`src/rtl/t_toggle_pkg.sv`:
```
// Shared constants and helpers for the toggle-event receiver.
// Holds the FSM encoding, the legal synchroniser depths and the queue-depth helper.
package t_toggle_pkg;

  localparam logic [0:0] ST_ARM = 1'b0;
  localparam logic [0:0] ST_RUN = 1'b1;

  localparam int SYNC_STAGES_MIN = 2;
  localparam int SYNC_STAGES_MAX = 4;

  function automatic int pend_max(input int pend_w);
    return (1 << pend_w) - 1;
  endfunction

  // Out-of-range depths are pulled back into the legal window instead of failing elaboration.
  function automatic int sync_clamp(input int stages);
    if (stages < SYNC_STAGES_MIN) begin
      return SYNC_STAGES_MIN;
    end else if (stages > SYNC_STAGES_MAX) begin
      return SYNC_STAGES_MAX;
    end else begin
      return stages;
    end
  endfunction

endpackage

```
`src/rtl/toggle_sync.sv`:
```
// Multi-flop level synchroniser bringing the asynchronous toggle level into clk.
module toggle_sync #(
  parameter int STAGES = 2
) (
  input  logic clk,
  input  logic rst_n,
  input  logic d,
  output logic q
);

  logic [STAGES-1:0] s_q;
  logic [STAGES-1:0] s_d;

  // Shift the raw level one stage deeper each cycle.
  always_comb begin
    s_d = {s_q[STAGES-2:0], d};
  end

  // Chain flops.
  always_ff @(posedge clk or negedge rst_n) begin
    if (!rst_n) begin
      s_q <= {STAGES{1'b0}};
    end else begin
      s_q <= s_d;
    end
  end

  assign q = s_q[STAGES-1];

endmodule

```
`src/rtl/t_toggle_rx.sv`:
```
// Receive end of a toggle-event link: detects each level change of t_in, queues it,
// hands events out on a valid/ready port and acknowledges each one by flipping ack_t.
module t_toggle_rx
  import t_toggle_pkg::*;
#(
  parameter int SYNC_STAGES = 2,
  parameter int PEND_W      = 2,
  parameter int CNT_W       = 8
) (
  input  logic             clk,
  input  logic             rst_n,
  input  logic             t_in,
  input  logic             en,
  output logic             evt_valid,
  input  logic             evt_ready,
  output logic             ack_t,
  output logic [CNT_W-1:0] evt_cnt,
  output logic             ovf,
  input  logic             ovf_clr
);

  localparam int                SYNC_N   = sync_clamp(SYNC_STAGES);
  localparam logic [PEND_W-1:0] PEND_MAX = PEND_W'(pend_max(PEND_W));
  localparam logic [2:0]        ARM_LAST = 3'(SYNC_N);

  logic              t_s;
  logic              t_prev_q,  t_prev_d;
  logic [0:0]        state_q,   state_d;
  logic [2:0]        arm_cnt_q, arm_cnt_d;
  logic [PEND_W-1:0] pending_q, pending_d;
  logic              ack_t_q,   ack_t_d;
  logic [CNT_W-1:0]  evt_cnt_q, evt_cnt_d;
  logic              ovf_q,     ovf_d;

  logic edge_det;
  logic pop;
  logic full_blk;
  logic acc;
  logic drop;

  toggle_sync #(
    .STAGES (SYNC_N)
  ) u_sync (
    .clk   (clk),
    .rst_n (rst_n),
    .d     (t_in),
    .q     (t_s)
  );

  assign evt_valid = (pending_q != {PEND_W{1'b0}});
  assign ack_t     = ack_t_q;
  assign evt_cnt   = evt_cnt_q;
  assign ovf       = ovf_q;

  // Edge detect and accept/drop decision; a pop in the same cycle frees a slot when full.
  always_comb begin
    t_prev_d = t_s;
    edge_det = t_s ^ t_prev_q;
    pop      = evt_valid & evt_ready;
    full_blk = (pending_q == PEND_MAX) & ~pop;
    if (state_q == ST_RUN) begin
      acc  = edge_det & en & ~full_blk;
      drop = edge_det & en & full_blk;
    end else begin
      acc  = 1'b0;
      drop = 1'b0;
    end
  end

  // ARM waits out the synchroniser flush so the t_in level at reset release is not an event.
  always_comb begin
    state_d   = state_q;
    arm_cnt_d = arm_cnt_q;
    case (state_q)
      ST_ARM: begin
        if (arm_cnt_q == ARM_LAST) begin
          state_d = ST_RUN;
        end else begin
          arm_cnt_d = arm_cnt_q + 3'd1;
        end
      end
      ST_RUN: begin
        state_d = ST_RUN;
      end
      default: begin
        state_d   = ST_ARM;
        arm_cnt_d = 3'd0;
      end
    endcase
  end

  // Pending queue depth, acknowledge toggle, accepted count and sticky overflow.
  always_comb begin
    case ({acc, pop})
      2'b10:   pending_d = pending_q + {{(PEND_W-1){1'b0}}, 1'b1};
      2'b01:   pending_d = pending_q - {{(PEND_W-1){1'b0}}, 1'b1};
      default: pending_d = pending_q;
    endcase
    ack_t_d   = ack_t_q ^ pop;
    evt_cnt_d = evt_cnt_q + {{(CNT_W-1){1'b0}}, acc};
    if (drop) begin
      ovf_d = 1'b1;
    end else if (ovf_clr) begin
      ovf_d = 1'b0;
    end else begin
      ovf_d = ovf_q;
    end
  end

  // State registers.
  always_ff @(posedge clk or negedge rst_n) begin
    if (!rst_n) begin
      t_prev_q  <= 1'b0;
      state_q   <= ST_ARM;
      arm_cnt_q <= 3'd0;
      pending_q <= {PEND_W{1'b0}};
      ack_t_q   <= 1'b0;
      evt_cnt_q <= {CNT_W{1'b0}};
      ovf_q     <= 1'b0;
    end else begin
      t_prev_q  <= t_prev_d;
      state_q   <= state_d;
      arm_cnt_q <= arm_cnt_d;
      pending_q <= pending_d;
      ack_t_q   <= ack_t_d;
      evt_cnt_q <= evt_cnt_d;
      ovf_q     <= ovf_d;
    end
  end

endmodule

```
`config.mk`:
```
export PLATFORM = ihp-sg13g2
export DESIGN_NAME = t_toggle_rx
export DESIGN_NICKNAME = d
export VERILOG_FILES = /design/src/rtl/t_toggle_pkg.sv /design/src/rtl/toggle_sync.sv /design/src/rtl/t_toggle_rx.sv
export SDC_FILE = /design/constraint.sdc
export NUM_CORES = 1
export LEC_CHECK = 0
export ABC_AREA = 1
export BUFFER_PORTS_ARGS = -buffer_cell sg13g2_buf_2
export CAP_MARGIN = 25
export CORE_MARGIN = 20
export CORE_UTILIZATION = 30
export DETAILED_ROUTE_END_ITERATION = 16
export PLACE_DENSITY = 0.49
export SLEW_MARGIN = 20
export SYNTH_ARGS = -nofsm -noshare
export SYNTH_HDL_FRONTEND = slang
export SYNTH_HIERARCHICAL = 1
export SYNTH_SLANG_ARGS = --single-unit
export TNS_END_PERCENT = 50
```
`constraint.sdc`:
```
create_clock -name clk -period 2.8 [get_ports clk]
set_clock_uncertainty 0.2 [all_clocks]
set_input_delay 0.56 -clock clk [delete_from_list [all_inputs] [get_ports clk]]
set_output_delay 0.56 -clock clk [all_outputs]
set_load 0.03 [all_outputs]
```
`ihp-sg13g2_excerpts/config.mk`:
```
# Some lines of ihp-sg13g2/config.mk
# The design's config.mk overrides what is set with ?=.
export DONT_USE_CELLS += \
sg13g2_lgcp_1 \
sg13g2_sighold \
sg13g2_slgcp_1 \
sg13g2_dfrbp_2
export MIN_ROUTING_LAYER    ?= Metal2
export MAX_ROUTING_LAYER    ?= Metal5
```
`ihp-sg13g2_excerpts/tech.lef`:
```
# Some lines of ihp-sg13g2/lef/sg13g2_tech.lef
LAYER Metal1
  TYPE ROUTING ;
  DIRECTION HORIZONTAL ;
  PITCH 0.42 ;
  WIDTH 0.16 ;
END Metal1
LAYER Metal2
  TYPE ROUTING ;
  DIRECTION VERTICAL ;
  PITCH 0.48 ;
  WIDTH 0.20 ;
END Metal2
LAYER Metal3
  TYPE ROUTING ;
  DIRECTION HORIZONTAL ;
  PITCH 0.42 ;
  WIDTH 0.20 ;
END Metal3
LAYER Metal4
  TYPE ROUTING ;
  DIRECTION VERTICAL ;
  PITCH 0.48 ;
  WIDTH 0.20 ;
END Metal4
LAYER Metal5
  TYPE ROUTING ;
  DIRECTION HORIZONTAL ;
  PITCH 0.42 ;
  WIDTH 0.20 ;
END Metal5
# Some lines of ihp-sg13g2/lef/sg13g2_stdcell.lef
SITE CoreSite
  CLASS CORE ;
  SIZE 0.48 BY 3.78 ;
END CoreSite
```
`ihp-sg13g2_excerpts/setRC.tcl`:
```
# Some lines of ihp-sg13g2/setRC.tcl
# kohm/um and pF/um, for estimates until the routed wires are extracted.
set_layer_rc -layer Metal2 -resistance 2.53519E-03 -capacitance 1.69121E-04
set_layer_rc -layer Metal3 -resistance 1.54329E-03 -capacitance 1.82832E-04
set_layer_rc -layer Metal4 -resistance 6.31424E-04 -capacitance 1.66454E-04
set_layer_rc -layer Metal5 -resistance 6.84051E-04 -capacitance 8.57431E-05
set_wire_rc -signal -resistance 2.07259E-03 -capacitance 1.73072E-04
set_wire_rc -clock -resistance 2.48603E-03 -capacitance 1.44812E-04
```
`ihp-sg13g2_excerpts/cells.lib`:
```
/* Parts of the Liberty data used for synthesis and timing (excerpt, values as in the source). It
   holds, for a selection of cell families, the type with the most total area after synthesis (run
   1). Some cells of the worst setup path after synthesis (run 1) are included. Some of that path's
   arcs have their delay table, in full. Everything else is left out. */
/* ihp-sg13g2/lib/sg13g2_stdcell_typ_1p20V_25C.lib */
library (sg13g2_stdcell_typ_1p20V_25C) {
  delay_model : table_lookup;
  capacitive_load_unit (1,pf);
  leakage_power_unit : "1pW";
  time_unit : "1ns";
  voltage_unit : "1V";
  nom_temperature : 25;
  nom_voltage : 1.2;
  operating_conditions (sg13g2_stdcell_typ_1p20V_25C) {
    process : 1;
    temperature : 25;
    voltage : 1.2;
  }
  lu_table_template (TIMING_DELAY_7x7ds1) {
    variable_1 : input_net_transition;
    variable_2 : total_output_net_capacitance;
  }
  cell (sg13g2_dfrbpq_1) {
    area : 48.9888;
    cell_leakage_power : 510.516;
    pin (Q) {
      direction : "output";
      function : "IQ";
    }
    pin (CLK) {
      direction : "input";
      capacitance : 0.00276968;
    }
    pin (D) {
      direction : "input";
      capacitance : 0.00141962;
    }
    pin (RESET_B) {
      direction : "input";
      capacitance : 0.00508666;
    }
    ff (IQ,IQN) {
      clear : "RESET_B'";
      clocked_on : "CLK";
      next_state : "D";
    }
  }
  cell (sg13g2_inv_1) {
    area : 5.4432;
    cell_leakage_power : 63.0032;
    pin (Y) {
      direction : "output";
      function : "!(A)";
    }
    pin (A) {
      direction : "input";
      capacitance : 0.00286745;
    }
  }
  cell (sg13g2_nand3_1) {
    area : 9.072;
    pin (Y) {
      direction : "output";
      function : "!(A*B*C)";
      timing () {
        related_pin : "A";
        timing_sense : negative_unate;
        timing_type : combinational;
        cell_fall (TIMING_DELAY_7x7ds1) {
          index_1 ("0.0186, 0.0966, 0.174, 0.3294, 0.6408, 1.263, 2.5074");
          index_2 ("0.001, 0.0234, 0.039, 0.0648, 0.108, 0.18, 0.3");
          values ( \
            "0.0439296, 0.180243, 0.273306, 0.426913, 0.684112, 1.11264, 1.82685", \
            "0.0694206, 0.217081, 0.310674, 0.464647, 0.722055, 1.15111, 1.86538", \
            "0.0856332, 0.252329, 0.347774, 0.502035, 0.759518, 1.18809, 1.90242", \
            "0.108146, 0.311207, 0.416124, 0.575859, 0.834069, 1.2623, 1.97746", \
            "0.140848, 0.401689, 0.527262, 0.708536, 0.98259, 1.41476, 2.12781", \
            "0.187646, 0.531913, 0.692326, 0.915855, 1.23504, 1.70455, 2.43509", \
            "0.254861, 0.712685, 0.926169, 1.21319, 1.61689, 2.17871, 2.99382" \
          );
        }
      }
    }
    pin (A) {
      direction : "input";
      capacitance : 0.00287977;
    }
    pin (B) {
      direction : "input";
      capacitance : 0.00300949;
    }
    pin (C) {
      direction : "input";
      capacitance : 0.00297917;
    }
  }
  cell (sg13g2_nor2b_2) {
    area : 12.7008;
    pin (Y) {
      direction : "output";
      function : "!(A+!B_N)";
      timing () {
        related_pin : "A";
        timing_sense : negative_unate;
        timing_type : combinational;
        cell_rise (TIMING_DELAY_7x7ds1) {
          index_1 ("0.0186, 0.0966, 0.174, 0.3294, 0.6408, 1.263, 2.5074");
          index_2 ("0.001, 0.0468, 0.078, 0.1296, 0.216, 0.36, 0.6");
          values ( \
            "0.0307219, 0.166918, 0.257092, 0.405377, 0.653767, 1.06762, 1.75655", \
            "0.0513053, 0.202243, 0.292557, 0.441398, 0.690123, 1.10406, 1.79484", \
            "0.0617032, 0.235822, 0.327424, 0.476224, 0.724669, 1.13937, 1.82792", \
            "0.0761514, 0.293664, 0.394833, 0.548381, 0.797729, 1.21153, 1.90119", \
            "0.0947806, 0.380969, 0.505954, 0.681406, 0.944173, 1.36145, 2.05083", \
            "0.118572, 0.500238, 0.662401, 0.883606, 1.19224, 1.64553, 2.34493", \
            "0.148311, 0.654464, 0.874507, 1.16672, 1.56439, 2.11179, 2.89584" \
          );
        }
      }
    }
    pin (A) {
      direction : "input";
      capacitance : 0.00567165;
    }
    pin (B_N) {
      direction : "input";
      capacitance : 0.00268047;
    }
  }
  cell (sg13g2_xnor2_1) {
    area : 14.5152;
    cell_leakage_power : 194.767;
    pin (Y) {
      direction : "output";
      function : "!(A^B)";
    }
    pin (A) {
      direction : "input";
      capacitance : 0.00562179;
    }
    pin (B) {
      direction : "input";
      capacitance : 0.00508831;
    }
  }
}
```
After elaboration in Yosys (flattened, before gate mapping)
Cells that the tools add are included.

storage, ports and cells
  register bits after elaboration = 19
  input bits = 6
  output and inout bits = 11
  word-level logic and storage cells = 38

operators by class
  add/sub/neg operators = 4
  eq/ne operators = 4
  muxes and demuxes = 7
  bitwise logic cells = 11
  reductions and logical operators = 4

operator list
  kind                                              number
  adder 8 x 1 -> 8 bit                              1
  nonzero test 2 bit                                3
  AND 1 bit                                         5
  2-to-1 mux 1 bit                                  5
  == test 2 bit, second input constant              2
  NOT 1 bit                                         4
  case mux 2 bit (2 select lines)                   1
  adder 3 x 1 -> 3 bit, second input constant       1
  == test 3 x 2 -> 1 bit, second input constant     1
  adder 2 x 1 -> 2 bit, second input constant       1
  == test 2 x 1 -> 1 bit, second input constant     1
  case mux 1 bit (2 select lines)                   1
  AND reduction 2 bit                               1
  subtractor 2 x 1 -> 2 bit, second input constant  1
  bitwise XOR 1 bit                                 2

Longest topological paths before layout
Gate-level depths: netlist (run 1).

  word-level depth = 9
  depth in mapped cells = 9
  mapped depth without buffers = 9

Modules after synthesis
Netlist (run 1), hierarchy kept.

modules (own cells, without submodules)
  module       instances  cells an instance  area an instance (um^2)  seq. area each (um^2)
  t_toggle_rx  1          71                 1351.7                   832.8
  toggle_sync  1          2                  98.0                     98.0

Worst setup path after synthesis (run 1)
Ideal clock, no wire load.

  path type = input to register
  start point = input port en
  end point = register evt_cnt_q[7], in the netlist evt_cnt[7]
  setup time = 118 ps
  arrival = 1243 ps
  required time = 2482 ps
  slack = 1239 ps
  cell stages on the path = 9
  path buffers = 0
  cell sequence = nand2_2 > inv_2 > nor2b_2 > nand3_1 > nor2b_2 > nand3_1 > nor3_2 > nand3_1 > nand2_1

between the ends
  cells in the longest elaborated chain, start to end = 4

ends and longest elaborated chain
  what                     RTL line            RTL
  start: declaration       t_toggle_rx.sv:13   input logic en,
  AND 1 bit (2 in series)  t_toggle_rx.sv:62   acc = edge_det & en & ~full_blk;
  2-to-1 mux 1 bit         t_toggle_rx.sv:61   if (state_q == ST_RUN) begin
  adder 8 x 1 -> 8 bit     t_toggle_rx.sv:100  evt_cnt_d = evt_cnt_q + {{(CNT_W-1){1'b0}}, acc};
  named net evt_cnt_d[7]   t_toggle_rx.sv:32   logic [CNT_W-1:0] evt_cnt_q, evt_cnt_d;
  end signal: assignment   t_toggle_rx.sv:118  evt_cnt_q <= {CNT_W{1'b0}};
  end signal: assignment   t_toggle_rx.sv:126  evt_cnt_q <= evt_cnt_d;
  end: declaration         t_toggle_rx.sv:32

The timed path passes the listed nets, and every way through them passes these cells.
A chain may end at the register's enable or synchronous reset.

Final worst setup path (run 1)
Same ends and word-level chain as after synthesis.

The excerpt's cells in the synthesized netlist (run 1)
cells by type
  cell type                      number  area (um^2)
  dfrbpq_1                       19      930.8
  xnor2_1                        8       116.1
  inv_1                          10      54.4
  nand3_1                        4       36.3
  nor2b_2                        2       25.4
  types not in the excerpt (12)  30      286.6
  total                          73      1449.7

Worst setup path after synthesis (run 1), arc by arc
Ideal clock, no wire load.

launch
  path type = input to register
  arrival at the input port = 0.5600 ns

arc by arc
  cell type  timing arc  edge in and out  slew at the input (ns)  fanout  output load (pF)  arc delay (ns)  arrival at the output (ns)
  nand2_2    A->Y        rise->fall       0.0000                  1       0.0056            0.0323          0.5923
  inv_2      A->Y        fall->rise       0.0331                  1       0.0027            0.0235          0.6158
  nor2b_2    B_N->Y      rise->rise       0.0162                  4       0.0117            0.1089          0.7248
  nand3_1    A->Y        rise->fall       0.0712                  2       0.0106            0.1227          0.8475
  nor2b_2    A->Y        fall->rise       0.1258                  2       0.0059            0.0723          0.9198
  nand3_1    A->Y        rise->fall       0.0609                  1       0.0054            0.0858          1.0055
  nor3_2     C->Y        fall->rise       0.0889                  3       0.0111            0.1143          1.1199
  nand3_1    A->Y        rise->fall       0.1143                  1       0.0028            0.0856          1.2055
  nand2_1    A->Y        fall->rise       0.0683                  1       0.0014            0.0375          1.2430

at the end point
  arrival = 1.2430 ns
  required time = 2.4821 ns
  slack = 1.2390 ns

==> results_dict.tcl, run 1 <==
set metrics [dict create \
    crit_start "en" \
    yosysUniqueCellTypes 17 \
    cts.sink_count 19 \
    wirelength_um 2223 \
    floorplan.die_area_um2 11990 \
    clk_latency_ps 190 \
    numCtsBuffers 5 \
    drive_above_1_share 0.2784 \
    holdBufCountCts 0 \
    cp.arrival_ps 1410 \
    drtIter0Drc 15 \
    cts.repair.resized 0 \
    total_leakage_power_uw 0.1785 \
    fmax_mhz 651.9 \
    synth_seq_cells 19 \
    irDropWorstVdd_uv 1906 \
    finalInstanceArea_um2 1660 \
    placed_wire_length_estimate_after_detailed_placement_um 1702 \
    die_y_um 109.5 \
    via_count 549 \
    timing.slew.headroom 0.9101 \
    cts-htree-levels 2 \
    clkSlewWorstSetupHoldPaths_ps 50 \
    rsz0062_at_grt "false" \
    placeableCoreArea_um2 4442 \
    finalCriticalPeriod_ps 1534 \
    violations "hold timing" \
    nWellTaps 0 \
    cap_viol_max_count 0 \
    max_slew.worst_pin.slew_ps 225.4 \
    post-route-drc-count 0 \
    total_power_uw 764.8 \
    drt-pass1-iter-count 4 \
    grt_start_max_net_pins 9 \
    layout_worst_path_cycle_share 0.5478 \
    r2r_cells 8 \
    critical_path_required_ps 2670 \
    synth_area_um2 1450 \
    synth-seq-area-share 0.6421 \
    core.rowCount 17 \
    criticalPathCategory "primary input to flop" \
    setup_violations 0 \
    number_of_top_level_pins 17 \
    n_fill_cell 296 \
    grt_pass1_wl_um 3650 \
    vias_per_cell 5.660 \
    die_w_um 109.5 \
    final_nets 104 \
    power_per_cell_area_nw_per_um2 460.7 \
    instance_area_after_placement_um2 1609 \
    insertedDiodeCount 0 \
    initial_core_utilization 0.3264 \
    globalplace.congestion 0.4738 \
    cts_tree "built" \
    postSynthNetCount 79 \
    reg2reg_to "evt_cnt[7]$_DFF_PN0_" \
    critPathMaxFanout 4 \
    worst_hold_margin_ps -1.036 \
    setup.worst_path.end_class "flop" \
    final_report_hold_violation_count 1 \
    start_kind "primary input" \
    clockRootBuffer "buf_2" \
    synthToLayoutAreaGrowth_pct 14.52 \
    rr_startpoint "state_q$_DFF_PN0_" \
    ff2ff_setup_slack_ps 1470 \
    grt.overflow.total 0 \
    hold_path_class "flop to flop" \
    first_global_vias 597 \
    fanout_violations 0 \
    antenna_found_initial 0 \
    worst_setup_path_endpoint "evt_cnt[7]$_DFF_PN0_" \
    synth_area_per_cell_um2 19.86 \
    outcome "finished, violations left" \
    slew_violations 0 \
    post_synth_inst_count 73 \
    grt_usage 0.02932 \
    final_antenna_net_count 0 \
    port_buffers 16 \
    finalSetupTns_ps 0 \
    routed_wire_length_per_instance_um 22.92 \
    cts-root-to-sink-buffers 2 \
    synth.yosys.warnings 4 \
    postCtsSetupBuffers 0 \
]
==> per-layer routing <==
| layer | GRT usage | wire length (µm) |
|---|---|---|
| Metal5 | 0 | 0 |
| Metal4 | 0 | 6 |
| Metal3 | 0.05577 | 1134 |
| Metal2 | 0.06195 | 1082 |
==> metrics by stage <==
step	instances	utilization	hold slack [ps]	setup WS (ps)
6_report	97	0.3738	-1.036	1266
5_1_grt	97	0.3738	4.414	1170
4_1_cts	97	0.3738	0.6182	1250
3_5_place_dp	91	0.3623	-15.78	1045
3_3_place_gp	91	0.3623	-15.23	1057
2_1_floorplan	73	-	-16.42	1239
==> placed cells by master, fill, tap and decap left out <==
| cell type | n |
|---|---|
| inv_1 | 11 |
| nand3_1 | 4 |
| o21ai_1 | 6 |
| buf_1 | 2 |
| nand4_1 | 2 |
| nand2_2 | 1 |
| nand2_1 | 7 |
| xnor2_1 | 8 |
| nor2_1 | 2 |
| a22oi_1 | 1 |
| xor2_1 | 2 |
| nor2b_1 | 1 |
| nand2b_1 | 2 |
| nor2b_2 | 2 |
| inv_2 | 1 |
| nor3_2 | 2 |
| dfrbpq_1 | 19 |
| buf_2 | 21 |
| a21oi_1 | 3 |
==> cells by family after synthesis <==
group,share of synthesized area
buffers and inverters,0.04255
and+or+nand+nor,0.1514
AOI/OAI and AO/OA,0.06381
xor gates and xnor gates,0.1001
DFF,0.6421
==> registers in the layout, indices dropped and copies added (netlist names) <==
| name | cells |
|---|---|
| ack_t | 1 |
| arm_cnt_q | 3 |
| evt_cnt | 8 |
| ovf | 1 |
| pending_q | 2 |
| state_q | 1 |
| t_prev_q | 1 |
| u_sync/s_q | 2 |
==> synth_stat cells <==
cell type / n / area share
a21oi_1: 3 / 0.019
a22oi_1: 1 / 0.0075
dfrbpq_1: 19 / 0.64
inv_1: 10 / 0.038
inv_2: 1 / 0.0050
nand2_1: 7 / 0.035
nand2_2: 1 / 0.0075
nand2b_1: 2 / 0.013
nand3_1: 4 / 0.025
nand4_1: 2 / 0.015
nor2_1: 2 / 0.010
nor2b_1: 1 / 0.0063
nor2b_2: 2 / 0.018
nor3_2: 2 / 0.023
o21ai_1: 6 / 0.038
xnor2_1: 8 / 0.080
xor2_1: 2 / 0.020
==> worst max-delay path, cell delays in order <==
cell and delay, ps:
buf_2 60, nand2_2 50, inv_2 30, nor2b_2 120, nand4_1 180, nor3_2 170
nand4_1 140, nand2_1 60, nand2_1 50
==> power breakdown <==
| group | total, µW | switching, µW | internal [µW] |
|---|---|---|---|
| sequential | 489 | 39.2 | 450 |
| combinational | 183 | 112 | 70.9 |
| clock | 93.1 | 56.3 | 36.6 |
==> final cells by class <==
class                   instances  area (µm²)  share of cell area
clock buffers                   5       45.36             0.02732
clock inverters                 1       5.443            0.003279
inverters                      11       61.69             0.03716
multi-input cells              43       457.2              0.2754
flip-flops and latches         19       930.8              0.5607
repair buffers                 18       159.7             0.09617
==> worst min path at each step <==
stage                             from                      end  slack [ps]  cells past startpoint
3_3_place_gp   u_sync/s_q[0]$_DFF_PN0_  u_sync/s_q[1]$_DFF_PN0_         -20                      0
5_1_grt        u_sync/s_q[0]$_DFF_PN0_  u_sync/s_q[1]$_DFF_PN0_           4                      0
2_1_floorplan  u_sync/s_q[0]$_DFF_PN0_  u_sync/s_q[1]$_DFF_PN0_         -20                      0
4_1_cts        u_sync/s_q[0]$_DFF_PN0_  u_sync/s_q[1]$_DFF_PN0_         0.6                      0
6_report       u_sync/s_q[0]$_DFF_PN0_  u_sync/s_q[1]$_DFF_PN0_          -1                      0
3_5_place_dp   u_sync/s_q[0]$_DFF_PN0_  u_sync/s_q[1]$_DFF_PN0_         -20                      0
Power figures use the tool's default switching activity.
==> run 2, diff against run 1 <==
--- a/config.mk
+++ b/config.mk
@@ -5,7 +5,7 @@
 export SDC_FILE = /design/constraint.sdc
 export NUM_CORES = 1
 export LEC_CHECK = 0
-export ABC_AREA = 1
+export ABC_AREA = 0
 export BUFFER_PORTS_ARGS = -buffer_cell sg13g2_buf_2
 export CAP_MARGIN = 25
 export CORE_MARGIN = 20
==> constraint.sdc (replaced) <==
create_clock -name clk -period 1.5 [get_ports clk]
set_clock_uncertainty 0.2 [all_clocks]
set_input_delay 0.3 -clock clk [delete_from_list [all_inputs] [get_ports clk]]
set_output_delay 0.3 -clock clk [all_outputs]
set_load 0.03 [all_outputs]
==> run 2 against run 1 <==
The run now ends clean. Critical path depth shrank 5. Routed wire length shrank 7.7%. Synthesized cell count grew 1.4%.
==> results_dict.tcl, run 2 <==
set metrics [dict create \
    outcome "finished, final reports clean" \
    number_of_top_level_pins 17 \
    drive_above_1_share 0.2100 \
    crit_start "u_sync/s_q[1]$_DFF_PN0_" \
    critPathMaxFanout 7 \
    yosysUniqueCellTypes 18 \
    antenna_found_initial 0 \
    final_antenna_net_count 0 \
    clk_latency_ps 180 \
    first_global_vias 552 \
    synth.largest_area_cell "dfrbpq_1" \
    layout_worst_path_cycle_share 0.8003 \
    post-synth-top-count-cell "dfrbpq_1" \
    cp.arrival_ps 1050 \
    nWellTaps 0 \
    min_from "u_sync/s_q[1]$_DFF_PN0_" \
    synth_flop_cell "dfrbpq_1" \
    hold_path_class "flop to flop" \
    synth_area_um2 1466 \
    finalCriticalPeriod_ps 1200 \
    post-route-drc-count 0 \
    rsz0062_at_grt "false" \
    routed_wire_length_per_instance_um 20.52 \
    power_per_cell_area_nw_per_um2 873.7 \
    via_count 522 \
    final_nets 107 \
    grt.overflow.total 0 \
    cts-root-to-sink-buffers 2 \
    placed_wire_length_estimate_after_detailed_placement_um 1583 \
    critical_path_required_ps 1350 \
    die_w_um 109.9 \
    drt-pass1-iter-count 4 \
    synth_area_leaders "dfrbpq_1 (63%), xnor2_1 (6.9%), xor2_1 (5.0%)" \
    irDropWorstVdd_uv 3885 \
    grt_pass1_wl_um 3405 \
    globalplace.congestion 0.4703 \
    total_power_uw 1517 \
    postCtsSetupBuffers 0 \
    grt_usage 0.02766 \
    finalSetupTns_ps 0 \
    cts_tree "built" \
    largest_reg_flops 8 \
    cts.sink_count 19 \
    timing.slew.headroom 0.9157 \
    slew_violations 0 \
    cts-htree-levels 2 \
    core.rowCount 17 \
    port_buffers 16 \
    synthToLayoutAreaGrowth_pct 18.44 \
    setup.worst_path.end_class "flop" \
    synth_seq_cells 19 \
    clkSlewWorstSetupHoldPaths_ps 40 \
    fanout_violations 0 \
    insertedDiodeCount 0 \
    synth-seq-area-share 0.6349 \
    floorplan.die_area_um2 12080 \
    postSynthNetCount 80 \
    ff2ff_setup_slack_ps 300 \
    setup_violations 0 \
    post_synth_inst_count 74 \
    vias_per_cell 5.220 \
    cts.repair.resized 0 \
    fmax_mhz 833.0 \
    die_y_um 109.9 \
    netlist.area_leader.share 0.6349 \
    total_leakage_power_uw 0.1793 \
    clockRootBuffer "buf_4" \
    commonest_non_fill_non_tap_cells_in_the_layout "dfrbpq_1 (19), buf_2 (16), inv_1 (8), nand2_1 (8), xnor2_1 (7)" \
    drtIter0Drc 15 \
    finalInstanceArea_um2 1736 \
    initial_core_utilization 0.3278 \
    start_kind "flop" \
    most_frequent_standard_cell_in_the_layout_excluding_fill_and_tap_cells "dfrbpq_1" \
    synth.top_cells.by_count "dfrbpq_1 (19), nand2_1 (8), inv_1 (7), xnor2_1 (7)" \
    criticalPathCategory "flop to flop" \
    synth.yosys.warnings 4 \
    numCtsBuffers 5 \
    final_report_hold_violation_count 0 \
    cap_viol_max_count 0 \
    placeableCoreArea_um2 4473 \
    holdBufCountCts 2 \
    max_slew.worst_pin.slew_ps 211.5 \
    rr_startpoint "u_sync/s_q[1]$_DFF_PN0_" \
    wirelength_um 2052 \
    synth_area_per_cell_um2 19.81 \
    grt_start_max_net_pins 9 \
    instance_area_after_placement_um2 1626 \
]
==> run 2: layer usage <==
layer   routed length [µm]  track usage  vias up  part of all wire
Metal2                1118      0.06833      209              0.54
Metal1                   -            -      305                 -
Metal4                  28            0        0             0.014
Metal5                   0            0        -                 0
Metal3                 904      0.04520        8              0.44
==> run 2: area by class of cell <==
type / instances / area [µm²]
Clock inverter: 1 / 5.443
Timing Repair Buffer: 21 / 199.6
Fill cell: 280 / 2736
Clock buffer: 5 / 72.58
Multi-Input combinational cell: 47 / 489.9
Sequential cell: 19 / 930.8
Inverter: 7 / 38.10
==> run 2: report_power, final <==
part	internal (µW)	switching, µW
Clock	124	108
Combinational	146	216
Sequential	851	70.7
==> run 2: worst max-delay path, cell delays in order (launching register included) <==
cell and delay (ps):
dfrbpq_1 190, xor2_1 140, and2_1 190, mux2_1 190
a221oi_1 140
==> run 2: cells by family (layout without fill, tap and decap cells) <==
| group | Yosys count | after routing | share of synthesized area |
|---|---|---|---|
| muxes | 1 | 1 | 0.01238 |
| DFF | 19 | 19 | 0.6349 |
| buffers and inverters | 8 | 34 | 0.03094 |
| AOI/OAI and AO/OA | 7 | 7 | 0.04703 |
| and+or+nand+nor | 27 | 27 | 0.1559 |
| xor gates and xnor gates | 12 | 12 | 0.1188 |
==> run 2: worst paths after layout <==
kind                                                 end  cells after the start
worst min-delay path                  t_prev_q$_DFF_PN0_                      0
worst max-delay path            pending_q[0]$_DFFE_PN0P_                      4
worst max register to register  pending_q[0]$_DFFE_PN0P_                      4
worst min register to register        t_prev_q$_DFF_PN0_                      0
min in group asynchronous           evt_cnt[3]$_DFF_PN0_                      1
max in group asynchronous                ovf$_DFFE_PN0P_                      2
==> run 2: metrics by stage <==
step | hold WS, ps | setup slack, ps | utilization | cells
after floorplan | -16.42 | 261.0 | - | 74
after global placement | -14.23 | 180.0 | 0.3635 | 92
after detailed placement | -11.19 | 153.1 | 0.3635 | 92
after CTS | 22.05 | 290.9 | 0.3882 | 100
after global routing | 31.70 | 191.2 | 0.3882 | 100
final | 20.04 | 299.6 | 0.3882 | 100
==> run 3, diff against run 2 <==
--- a/config.mk
+++ b/config.mk
@@ -5,13 +5,13 @@
 export SDC_FILE = /design/constraint.sdc
 export NUM_CORES = 1
 export LEC_CHECK = 0
-export ABC_AREA = 0
+export ABC_AREA = 1
 export BUFFER_PORTS_ARGS = -buffer_cell sg13g2_buf_2
 export CAP_MARGIN = 25
 export CORE_MARGIN = 20
 export CORE_UTILIZATION = 30
 export DETAILED_ROUTE_END_ITERATION = 16
-export PLACE_DENSITY = 0.49
+export PLACE_DENSITY = 0.51
 export SLEW_MARGIN = 20
 export SYNTH_ARGS = -nofsm -noshare
 export SYNTH_HDL_FRONTEND = slang
==> constraint.sdc (replaced) <==
create_clock -name clk -period 1 [get_ports clk]
set_clock_uncertainty 0.2 [all_clocks]
set_input_delay 0.2 -clock clk [delete_from_list [all_inputs] [get_ports clk]]
set_output_delay 0.2 -clock clk [all_outputs]
set_load 0.03 [all_outputs]
==> run 3 against run 2 <==
The run now ends with setup timing unresolved. Sequential cell count unchanged. Cell area increased by 16%. Final cell count increased by 25%. Die area shrank 0.71%. Via count up 22%. Worst setup slack got worse by 510 ps. Register-to-register slack lost 510 ps. Sequential share of layout area decreased by 6.9 points. Clock-buffer cell count up 2. Power up 62%. Critical endpoint is now evt_cnt[7]$_DFF_PN0_.
==> results_dict.tcl, run 3 (synthesis results as in run 1) <==
set metrics [dict create \
    outcome "finished, violations left" \
    violations "setup timing" \
    grt_usage 0.03163 \
    globalplace.congestion 0.4788 \
    drive_above_1_share 0.3600 \
    finalSetupTns_ps -1103 \
    final_nets 130 \
    first_global_vias 712 \
    max_slew.worst_pin.slew_ps 154.6 \
    largest_reg_flops 8 \
    finish.cell_count_without_fillers 125 \
    post-route-drc-count 0 \
    grt_pass1_wl_um 3981 \
    die_w_um 109.5 \
    initial_core_utilization 0.3264 \
    floorplan.die_area_um2 11990 \
    vias_per_cell 5.088 \
    metal3_wirelength_um 1127 \
    total_leakage_power_uw 0.1622 \
    antenna_found_initial 0 \
    die_y_um 109.5 \
    drtIter0Drc 27 \
    placed_wire_length_estimate_after_detailed_placement_um 1780 \
    setup_violations 8 \
    cap_viol_max_count 0 \
    critical_path_required_ps 880 \
    final_critical_path_setup_slack_ps -208.2 \
    total_power_uw 2458 \
    cts-root-to-sink-buffers 2 \
    final_antenna_net_count 0 \
    hold_path_class "flop to flop" \
    n_fill_cell 273 \
    slew_violations 0 \
    number_of_top_level_pins 17 \
    finalCriticalPeriod_ps 1208 \
    instance_area_after_placement_um2 1776 \
    clk_latency_ps 190 \
    port_buffers 16 \
    layout_worst_path_cycle_share 1.208 \
    core.rowCount 17 \
    criticalPathCategory "flop to flop" \
    routed_wire_length_per_instance_um 18.70 \
    drt-metal2-wl_um 1166 \
    grt_start_max_net_pins 9 \
    most_frequent_standard_cell_in_the_layout_excluding_fill_and_tap_cells "buf_2" \
    rsz0062_at_grt "true" \
    synthToLayoutAreaGrowth_pct 38.92 \
    cts.sink_count 19 \
    commonest_non_fill_non_tap_cells_in_the_layout "buf_2 (22), buf_1 (20), dfrbpq_1 (14)" \
    numCtsBuffers 5 \
    drt-pass1-iter-count 4 \
    start_kind "flop" \
    placeableCoreArea_um2 4442 \
    fmax_mhz 827.7 \
    post-route-util 0.4534 \
    via_count 636 \
    sequential_cell_area_um2 939.9 \
    critPathMaxFanout 3 \
    cts-htree-levels 2 \
    metal4WireLength_um 44 \
    cp.arrival_ps 1090 \
    setup.worst_path.end_class "flop" \
    fanout_violations 0 \
    nWellTaps 0 \
    clockRootBuffer "buf_2" \
    cts_tree "built" \
    placed_cells_incl_taps 109 \
    clkSlewWorstSetupHoldPaths_ps 60 \
    insertedDiodeCount 0 \
    timing.slew.headroom 0.9383 \
    irDropWorstVdd_uv 5192 \
    finalInstanceArea_um2 2014 \
    power_per_cell_area_nw_per_um2 1220 \
    grt.overflow.total 0 \
    final_report_hold_violation_count 0 \
    wirelength_um 2338 \
    area_used_by_multi_input_combinational_logic_um2 469.9 \
]
==> run 3: cell count changes in the layout (fill, tap and decap cells not counted), moves of 3 or more <==
cell	change
buf_1	+17
buf_2	+6
buf_8	+6
dfrbpq_1	-5
dfrbpq_2	+5
buf_4	-4
nor3_1	-4
and2_1	-3
inv_2	+3
nand2_1	-3
nand2_2	+3
nand3_1	+3
nor2_1	-3
xor2_1	-3
==> run 3: cell type report <==
| cell class | count | area share |
|---|---|---|
| Sequential cell | 19 | 0.4667 |
| Inverter | 11 | 0.03243 |
| Multi-Input combinational cell | 43 | 0.2333 |
| Clock inverter | 1 | 0.002703 |
| Clock buffer | 7 | 0.02973 |
| Timing Repair Buffer | 44 | 0.2351 |
==> run 3: per-stage QoR <==
step	hold WS, ps	setup slack (ps)
global placement	-15.73	-297.5
floorplan	-16.42	-200.3
global route	12.37	-339.4
detailed placement	-13.42	-314.9
CTS	3.234	-237.7
finish	1.764	-208.2
==> run 3: final timing paths <==
kind	from	slack, ps	depth (start not counted)	to
max	state_q$_DFF_PN0_	-210	9	evt_cnt[7]$_DFF_PN0_
min	u_sync/s_q[0]$_DFF_PN0_	2	0	u_sync/s_q[1]$_DFF_PN0_
max reg2reg	state_q$_DFF_PN0_	-210	9	evt_cnt[7]$_DFF_PN0_
min reg2reg	u_sync/s_q[0]$_DFF_PN0_	2	0	u_sync/s_q[1]$_DFF_PN0_
max in group asynchronous	rst_n	430	2	ovf$_DFFE_PN0P_
min in group asynchronous	rst_n	40	1	evt_cnt[6]$_DFF_PN0_
==> run 3: where the power goes <==
group | total (µW) | internal, µW | switching (µW)
Combinational | 794 | 415 | 379
Clock | 294 | 125 | 169
Sequential | 1370 | 1270 | 97.5
Total | 2460 | 1810 | 645
==> run 3: worst max-delay path, stage by stage (launching register included) <==
cell and delay [ps]:
dfrbpq_2 200, nand2_2 50, inv_2 20, nor2b_2 100
nand3_1 110, nor2b_2 70, nand3_1 90, nor3_2 130
nand3_1 90, nand2_1 40
==> run 3: routing by layer <==
layer | global-route usage | vias up | part of all wire
Metal2 | 0.07347 | 273 | 0.50
Metal3 | 0.05518 | 10 | 0.48
Metal5 | 0 | - | 0
Metal1 | - | 353 | -
Metal4 | 0 | 0 | 0.019
==> run 3: repair_timing <==
action	CTS	global route
endpoints found under the hold margin	2	0
setup buffers	6	2
pin swaps	3	0
gates resized for setup	13	8
setup endpoints to repair	10	18
hold buffers	2	0
